<file path="config.mk">
export PLATFORM = ihp-sg13g2
export DESIGN_NAME = instr_encoder
export DESIGN_NICKNAME = d
export VERILOG_FILES = /design/src/rtl/instr_encoder.sv
export SDC_FILE = /design/constraint.sdc
export NUM_CORES = 1
export LEC_CHECK = 0
export BUFFER_PORTS_ARGS = -buffer_cell sg13g2_buf_2
export CAP_MARGIN = 20
export CORE_ASPECT_RATIO = 0.6
export CORE_MARGIN = 24
export CORE_UTILIZATION = 62
export CTS_CLUSTER_SIZE = 8
export DETAILED_ROUTE_END_ITERATION = 8
export HOLD_SLACK_MARGIN = 0.12
export MAX_ROUTING_LAYER = Metal4
export PLACE_DENSITY = 0.88
export SLEW_MARGIN = 10
export SYNTH_ARGS = -nofsm -noshare
export SYNTH_HDL_FRONTEND = slang
export SYNTH_SLANG_ARGS = --single-unit
</file>
<file path="constraint.sdc">
create_clock -name clk -period 4.3 [get_ports clk]
set_clock_uncertainty 0.05 [all_clocks]
set_input_delay 0.43 -clock clk [delete_from_list [all_inputs] [get_ports clk]]
set_output_delay 0.43 -clock clk [all_outputs]
set_load 0.01 [all_outputs]
</file>
<file path="src/rtl/instr_encoder.sv">
// RV32I instruction encoder feeding a small word FIFO that streams encoded
// instructions to sequential imem byte addresses over a valid/ready handshake.
module instr_encoder #(
  parameter int unsigned     DEPTH     = 4,
  parameter longint unsigned BASE_ADDR = 0,
  parameter int unsigned     ADDR_W    = 32
) (
  input  logic              clk,
  input  logic              rst,
  input  logic              flush,
  input  logic              req_valid,
  output logic              req_ready,
  input  logic [2:0]        req_kind,
  input  logic [4:0]        req_rd,
  input  logic [4:0]        req_rs1,
  input  logic [4:0]        req_rs2,
  input  logic [2:0]        req_funct3,
  input  logic [6:0]        req_funct7,
  input  logic [31:0]       req_imm,
  output logic              mem_valid,
  input  logic              mem_ready,
  output logic [ADDR_W-1:0] mem_addr,
  output logic [31:0]       mem_wdata,
  output logic [15:0]       words_written,
  output logic              err
);

  localparam int unsigned       AW       = $clog2(DEPTH);
  localparam logic [AW:0]       LP_DEPTH = (AW+1)'(DEPTH);
  localparam logic [ADDR_W-1:0] LP_BASE  = ADDR_W'(BASE_ADDR);

  typedef enum logic [2:0] {
    K_R   = 3'd0,
    K_I   = 3'd1,
    K_LW  = 3'd2,
    K_SW  = 3'd3,
    K_BEQ = 3'd4,
    K_JAL = 3'd5
  } kind_e;

  logic [31:0]       r_mem [DEPTH];
  logic [AW-1:0]     r_rptr;
  logic [AW-1:0]     r_wptr;
  logic [AW:0]       r_count;
  logic [ADDR_W-1:0] r_addr;
  logic [15:0]       r_words;
  logic              r_err;

  logic        w_full;
  logic        w_empty;
  logic        w_legal;
  logic        w_accept;
  logic        w_push;
  logic        w_pop;
  logic [31:0] w_word;
  logic        w_imm12_ok;
  logic        w_imm13_ok;
  logic        w_imm21_ok;

  // An immediate fits in N signed bits when every bit from N-1 upward agrees.
  assign w_imm12_ok = (&req_imm[31:11]) | ~(|req_imm[31:11]);
  assign w_imm13_ok = (&req_imm[31:12]) | ~(|req_imm[31:12]);
  assign w_imm21_ok = (&req_imm[31:20]) | ~(|req_imm[31:20]);

  always_comb begin
    // NOTE: defaults first so no path through the case leaves a value unassigned (avoids latches).
    w_word  = '0;
    w_legal = 1'b0;
    case (req_kind)
      K_R: begin
        w_word  = {req_funct7, req_rs2, req_rs1, req_funct3, req_rd, 7'b0110011};
        w_legal = 1'b1;
      end
      K_I: begin
        w_word  = {req_imm[11:0], req_rs1, req_funct3, req_rd, 7'b0010011};
        w_legal = w_imm12_ok;
      end
      K_LW: begin
        w_word  = {req_imm[11:0], req_rs1, 3'b010, req_rd, 7'b0000011};
        w_legal = w_imm12_ok;
      end
      K_SW: begin
        w_word  = {req_imm[11:5], req_rs2, req_rs1, 3'b010, req_imm[4:0], 7'b0100011};
        w_legal = w_imm12_ok;
      end
      K_BEQ: begin
        w_word  = {req_imm[12], req_imm[10:5], req_rs2, req_rs1, 3'b000,
                   req_imm[4:1], req_imm[11], 7'b1100011};
        w_legal = w_imm13_ok & ~req_imm[0];
      end
      K_JAL: begin
        w_word  = {req_imm[20], req_imm[10:1], req_imm[11], req_imm[19:12],
                   req_rd, 7'b1101111};
        w_legal = w_imm21_ok & ~req_imm[0];
      end
      default: ;
    endcase
  end

  assign w_full    = (r_count == LP_DEPTH);
  assign w_empty   = (r_count == '0);
  assign req_ready = !w_full && !flush;
  assign w_accept  = req_valid && req_ready;
  assign w_push    = w_accept && w_legal;
  assign w_pop     = !w_empty && mem_ready;

  assign mem_valid     = !w_empty;
  assign mem_wdata     = w_empty ? 32'd0 : r_mem[r_rptr];
  assign mem_addr      = r_addr;
  assign words_written = r_words;
  assign err           = r_err;

  // NOTE: sequential state uses non-blocking assignments so every register samples pre-edge values.
  always_ff @(posedge clk) begin
    if (rst) begin
      r_rptr  <= '0;
      r_wptr  <= '0;
      r_count <= '0;
      r_addr  <= LP_BASE;
      r_words <= '0;
      r_err   <= 1'b0;
    end else if (flush) begin
      r_rptr  <= '0;
      r_wptr  <= '0;
      r_count <= '0;
      r_addr  <= LP_BASE;
      r_err   <= 1'b0;
    end else begin
      if (w_push) r_wptr <= r_wptr + 1'b1;
      if (w_pop) begin
        r_rptr  <= r_rptr + 1'b1;
        r_addr  <= r_addr + ADDR_W'(4);
        r_words <= r_words + 16'd1;
      end
      if (w_accept && !w_legal) r_err <= 1'b1;
      case ({w_push, w_pop})
        2'b10:   r_count <= r_count + 1'b1;
        2'b01:   r_count <= r_count - 1'b1;
        default: ;
      endcase
    end
  end

  // NOTE: storage is not reset; the count gates every read, so stale entries are never visible.
  always_ff @(posedge clk) begin
    if (w_push && !rst) r_mem[r_wptr] <= w_word;
  end

endmodule

</file>
==> results of run 1 <==
==> path summary, 6_finish.rpt <==
kind                      endpoint  cells after the start
setup / recovery      r_mem[3][20]                     10
hold / removal    words_written[0]                      2
setup reg to reg      mem_addr[31]                      7
hold reg to reg        r_mem[0][1]                      1
==> registers in the layout (all words and copies together) (netlist names), named ones only <==
register	flops
mem_addr	30
r_mem	120
words_written	16
r_wptr	2
r_count	3
r_rptr	2
err	1
==> worst reg2reg max path: stages, from the launching register on <==
cell      delay, ns
dfrbpq_1       0.24
nor3_2         0.14
nor4_2         0.33
nand4_1        0.41
nor4_2         0.48
nand4_1        0.25
xor2_1         0.15
nor2_2         0.06
==> cell families after synthesis <==
group           Yosys count  share of synthesized area, %
other cells               2                       0.09029
mux                     150                         20.65
buf+inv                  76                         3.533
flops                   176                         53.63
xor+xnor                 51                         4.605
simple gates            230                         13.08
compound gates           67                         4.407
==> power groups by stage <==
stage	registers, mW	logic (mW)	clock network [mW]
after detailed placement	2.32	0.208	0
after global placement	2.32	0.206	0
after global routing	2.31	0.235	1.75
after CTS	2.31	0.211	1.67
after floorplan	2.32	0.149	0
final	2.31	0.216	1.66
==> layout by cell type, fill, tap and decap left out, types with 16 or more instances in the layout <==
cell / synthesis / layout
a21oi_1: 17 / 17
buf_8: 1 / 33
nand3_1: 16 / 16
nor2b_1: 31 / 31
buf_2: 14 / 146
xor2_1: 29 / 29
dfrbpq_1: 176 / 176
mux4_1: 30 / 30
nor2_1: 67 / 67
tiehi: 1 / 176
mux2_1: 120 / 120
buf_16: 0 / 16
a22oi_1: 24 / 24
buf_1: 42 / 54
inv_1: 18 / 34
xnor2_1: 22 / 22
nand4_1: 18 / 18
nand2_1: 37 / 37
==> area by class of cell <==
| type | instances | share of cell area (%) |
|---|---|---|
| Sequential cell | 176 | 42.70 |
| Clock buffer | 49 | 7.449 |
| Clock inverter | 16 | 0.4313 |
| Tie cell | 178 | 6.398 |
| Inverter | 18 | 0.4852 |
| Multi-Input combinational cell | 498 | 34.04 |
| Timing Repair Buffer | 200 | 8.500 |
==> routing by layer <==
metal | vias to the layer above | share of wire (%) | GRT usage (%)
Metal1 | 3414 | - | -
Metal2 | 3021 | 52 | 24.45
Metal3 | 124 | 45 | 16.19
Metal4 | 0 | 2.7 | 0.2647
Metal5 | - | 0 | -
==> results.sh, run 1 <==
export IMPL_status="finished with violations"
export IMPL_violations="fanout limit"
export IMPL_cp_num_buf_inv=3
export IMPL_worstMarginPinSlew_ns=0.6154
export IMPL_path_clk_slew_ns=0.03
export IMPL_io_pins=148
export IMPL_synth_cell_types=33
export IMPL_slew_headroom_pct=75.46
export IMPL_wl_metal3_um=15100
export IMPL_crit_arrival_ns=2.84
export IMPL_clk_path_buf_depth=3
export IMPL_final_setup_viol_count=0
export IMPL_place_area_um2=18600
export IMPL_pwr_share_seq_pct=55.1
export IMPL_yosysSeqAreaShare_pct=53.63
export IMPL_dp_hpwl_um=25630
export IMPL_p_int_mw=3.515
export IMPL_dr_pass1_iters=5
export IMPL_dieArea_um2=44200
export IMPL_antenna_found_initial=0
export IMPL_synth_cells=752
export IMPL_drv_slew=0
export IMPL_seq_area_um2=8622
export IMPL_vdd_drop_max_mv=3.702
export IMPL_fmax_mhz=377.7
export IMPL_cts_repair_resized=0
export IMPL_finalHoldViolCount=0
export IMPL_nets=1186
export IMPL_io_buffers=145
export IMPL_avgSynthCellArea_um2=21.38
export IMPL_cts_hold_buf=0
export IMPL_hp_start="rst"
export IMPL_cts_tree="built"
export IMPL_vias_per_cell=5.779
export IMPL_synthTopCellsByCount="dfrbpq_1, mux2_1, nor2_1"
export IMPL_combPwrFrac_pct=5.2
export IMPL_dr_wl_metal4_um=896
export IMPL_final_area_um2=20190
export IMPL_place_gp_congestion=0.7133
export IMPL_synth_top_area_share_pct=53.63
export IMPL_yosys_warnings=1
export IMPL_powerDensity_nw_per_um2=207.3
export IMPL_stdcell_count=1135
export IMPL_worst_path_most_repeated_cell="buf_1"
export IMPL_p_clk_share_pct=39.7
export IMPL_grt_max_degree=17
export IMPL_cts_buffers=49
export IMPL_critical_path_slowest_cell="nor4_2"
export IMPL_num_vias=6559
export IMPL_utilization_pct=80.32
export IMPL_p_sw_mw=0.6697
export IMPL_synth_seq_cells=176
export IMPL_grt_usage_pct=13.89
export IMPL_dp_slack_ns=1.380
export IMPL_coreArea_um2=25140
export IMPL_wl_metal2_um=17480
export IMPL_cts_sinks=176
export IMPL_grt_overflow_total=0
export IMPL_end_kind="flop"
export IMPL_tapCellCount=0
export IMPL_leakagePower_nw=457.3
export IMPL_htree_levels=5
export IMPL_grt_pass1_wl_um=50570
export IMPL_grt_pass1_vias=7020
export IMPL_synthTopCellsByArea="dfrbpq_1, mux2_1, mux4_1"
export IMPL_startpoint="req_imm[26]"
export IMPL_start_kind="primary input"
export IMPL_routedWlPerCell_um=29.49
export IMPL_cpPeakStageDelay_ns=0.50
export IMPL_worstReg2RegStart="r_count[0]"
export IMPL_syn_area_um2=16080
export IMPL_multiInputGateArea_um2=6873
export IMPL_drive_gt1_share_pct=18.06
export IMPL_fin_setup_tns_ns=0
export IMPL_area_delta_synth_final_pct=25.60
export IMPL_cap_violations=0
export IMPL_row_count=32
export IMPL_min_period_over_period_pct=61.57
export IMPL_yosysMostFrequentCell="dfrbpq_1"
export IMPL_dieHeight_um=172.7
export IMPL_cts_root_buf="buf_8"
export IMPL_place_inst=1070
export IMPL_period_needed_ns=2.647
export IMPL_drv_fanout=1
export IMPL_crit_required_ns=4.50
export IMPL_die_w_um=255.9
export IMPL_min_delay_path_class="primary input to flop"
export IMPL_swShare_pct=16.00
export IMPL_path_cells="buf_2 > nor4_1 > and3_1 > a22oi_1 > or2_1 > a21o_1 > nor4_2 > buf_1 > buf_1 > mux2_1"
export IMPL_power_total_mw=4.186
export IMPL_wirelength_um=33470
export IMPL_post_cts_setup_buffer_count=0
export IMPL_path_delay_family="simple AND/OR/NAND/NOR gates"
export IMPL_synth_top_cell_by_area="dfrbpq_1"
export IMPL_critical_path_class="primary input to flop"
export IMPL_reg2reg_setup_slack_ns=2.07
export IMPL_fillers=910
export IMPL_setup_ws_ns=1.653
export IMPL_n_antenna_cell=0
export IMPL_detail_route_antenna_nets=0
export IMPL_grt_setup_unrepaired="no"
export IMPL_clk_latency_ns=0.37
export IMPL_drc_errors=0
export IMPL_holdWs_ns=0.2150
export IMPL_worstPathMaxFanout=8
export IMPL_initial_core_util_pct=63.95
export IMPL_ys_flop_type="dfrbpq_1"
export IMPL_first_iter_violations=387
Note: power is estimated with default switching activity, not from simulation.
==> run 2: changes to the inputs <==
--- a/config.mk
+++ b/config.mk
@@ -9,12 +9,12 @@
 export CAP_MARGIN = 20
 export CORE_ASPECT_RATIO = 0.6
 export CORE_MARGIN = 24
-export CORE_UTILIZATION = 62
+export CORE_UTILIZATION = 52
 export CTS_CLUSTER_SIZE = 8
 export DETAILED_ROUTE_END_ITERATION = 8
 export HOLD_SLACK_MARGIN = 0.12
 export MAX_ROUTING_LAYER = Metal4
-export PLACE_DENSITY = 0.88
+export PLACE_DENSITY = 0.79
 export SLEW_MARGIN = 10
 export SYNTH_ARGS = -nofsm -noshare
 export SYNTH_HDL_FRONTEND = slang
==> constraint.sdc (replaced) <==
create_clock -name clk -period 2.36 [get_ports clk]
set_clock_uncertainty 0.05 [all_clocks]
set_input_delay 0.236 -clock clk [delete_from_list [all_inputs] [get_ports clk]]
set_output_delay 0.236 -clock clk [all_outputs]
set_load 0.01 [all_outputs]
==> run 2 against run 1 <==
  * The flow still finishes with violations (fanout limit)
  * Cell count rose by 1.3%
  * Clock power rose by 82%
  * Register-to-register slack got worse by 1.5 ns
  * Utilization fell by 12 points
  * Power rose by 82%
  * Design area rose by 0.83%
  * Largest cell class unchanged
==> results.sh, run 2 (same netlist as run 1, synthesis figures left out) <==
export IMPL_wl_metal3_um=15670
export IMPL_dieArea_um2=50660
export IMPL_p_clk_share_pct=39.7
export IMPL_clk_path_buf_depth=3
export IMPL_cap_violations=0
export IMPL_end_kind="output pin"
export IMPL_antenna_found_initial=0
export IMPL_row_count=35
export IMPL_wl_metal2_um=16260
export IMPL_place_inst=1080
export IMPL_grt_setup_unrepaired="no"
export IMPL_stdcell_count=1150
export IMPL_post_cts_setup_buffer_count=0
export IMPL_leakagePower_nw=733.0
export IMPL_crit_required_ns=2.07
export IMPL_grt_pass1_wl_um=49320
export IMPL_wirelength_um=32280
export IMPL_initial_core_util_pct=53.64
export IMPL_htree_levels=5
export IMPL_worstMarginPinSlew_ns=0.4996
export IMPL_tapCellCount=0
export IMPL_cts_sinks=176
export IMPL_vias_per_cell=5.586
export IMPL_cts_tree="built"
export IMPL_largest_register_ffs=120
export IMPL_n_antenna_cell=0
export IMPL_top_register="r_mem"
export IMPL_io_pins=148
export IMPL_period_needed_ns=1.986
export IMPL_powerDensity_nw_per_um2=374.1
export IMPL_dr_wl_metal4_um=348
export IMPL_pwr_share_seq_pct=55.1
export IMPL_cts_buffers=49
export IMPL_dp_hpwl_um=25190
export IMPL_slew_headroom_pct=80.08
export IMPL_cp_num_buf_inv=3
export IMPL_dieHeight_um=184.2
export IMPL_min_delay_path_class="primary input to flop"
export IMPL_critical_path_slowest_cell="mux4_1"
export IMPL_crit_arrival_ns=1.70
export IMPL_coreArea_um2=29970
export IMPL_final_setup_viol_count=0
export IMPL_grt_pass1_vias=6989
export IMPL_critical_path_class="flop to output pin"
export IMPL_dr_pass1_iters=4
export IMPL_drc_errors=0
export IMPL_grt_usage_pct=11.57
export IMPL_grt_overflow_total=0
export IMPL_io_buffers=145
export IMPL_status="finished with violations"
export IMPL_swShare_pct=15.84
export IMPL_p_int_mw=6.410
export IMPL_finalHoldViolCount=0
export IMPL_fmax_mhz=503.5
export IMPL_fin_setup_tns_ns=0
export IMPL_drv_fanout=1
export IMPL_nets=1201
export IMPL_p_sw_mw=1.206
export IMPL_min_period_over_period_pct=84.16
export IMPL_grt_max_degree=17
export IMPL_vdd_drop_max_mv=3.487
export IMPL_place_gp_congestion=0.7171
export IMPL_combPwrFrac_pct=5.2
export IMPL_clk_latency_ns=0.37
export IMPL_path_clk_slew_ns=0.03
export IMPL_worstPathMaxFanout=8
export IMPL_routedWlPerCell_um=28.07
export IMPL_num_vias=6424
export IMPL_area_delta_synth_final_pct=26.63
export IMPL_start_kind="flop"
export IMPL_place_area_um2=18690
export IMPL_cts_root_buf="buf_8"
export IMPL_drv_slew=0
export IMPL_utilization_pct=67.92
export IMPL_fillers=1377
export IMPL_path_delay_family="buffers and inverters"
export IMPL_die_w_um=275
export IMPL_final_cell_mix="dfrbpq_1, tiehi, buf_2"
export IMPL_violations="fanout limit"
export IMPL_first_iter_violations=269
export IMPL_cpPeakStageDelay_ns=0.33
export IMPL_detail_route_antenna_nets=0
export IMPL_path_cells="buf_4 > buf_1 > mux4_1 > nor2b_1 > buf_2"
export IMPL_final_area_um2=20360
export IMPL_drive_gt1_share_pct=18.17
[run 2: path summary, 6_finish.rpt]
kind / from / to / slack [ns] / cells past startpoint
worst max-delay path: flop / mem_wdata[29] / 0.37 / 5
worst min-delay path: req_funct3[1] / r_mem[3][13] / 0.18 / 4
worst max register to register: r_count[0] / mem_addr[31] / 0.54 / 7
worst min register to register: r_mem[1][1] / r_mem[1][1] / 0.24 / 1
[run 2: layer usage]
layer	up-vias	GRT usage [%]	part of all wire, %
Metal1	3439	-	-
Metal2	2913	18.97	50
Metal4	0	0	1.1
Metal3	72	14.78	49
Metal5	-	-	0
[run 2: through the flow]
stage                     hold slack, ns  total power [mW]  setup slack [ns]
final                             0.1800             7.616            0.3737
after detailed placement          0.2388             4.614            0.2270
after global placement            0.2238             4.608            0.2939
after CTS                         0.1564             7.631            0.3647
after global routing              0.1932             7.807            0.2753
after floorplan                   0.2125             4.495            0.6608
[run 2: power by group through the flow]
stage | sequential (mW) | clock (mW) | combinational (mW)
after global routing | 4.20 | 3.17 | 0.430
after global placement | 4.23 | 0 | 0.374
final | 4.20 | 3.02 | 0.395
after detailed placement | 4.24 | 0 | 0.379
after floorplan | 4.22 | 0 | 0.271
after CTS | 4.20 | 3.05 | 0.387
[run 2: what timing repair did]
| item | CTS | global route |
|---|---|---|
| endpoints found under the hold margin | 6 | 0 |
| setup endpoints to repair | 0 | 0 |
| gates resized for setup | 0 | 0 |
| hold buffers | 5 | 0 |
[run 2: worst min-delay path: stages]
cell and delay, ns:
buf_2 0.06, o21ai_1 0.05, nand2_1 0.08, mux2_1 0.11
[run 2: final cells by class]
type | count | area (µm²) | area share [%]
sequential | 176 | 8622 | 42.35
multi-input combinational | 498 | 6873 | 33.76
timing repair buffer | 215 | 1883 | 9.251
clock buffer | 49 | 1504 | 7.388
tie | 178 | 1292 | 6.345
inverter | 18 | 97.98 | 0.4812
clock inverter | 16 | 87.09 | 0.4278
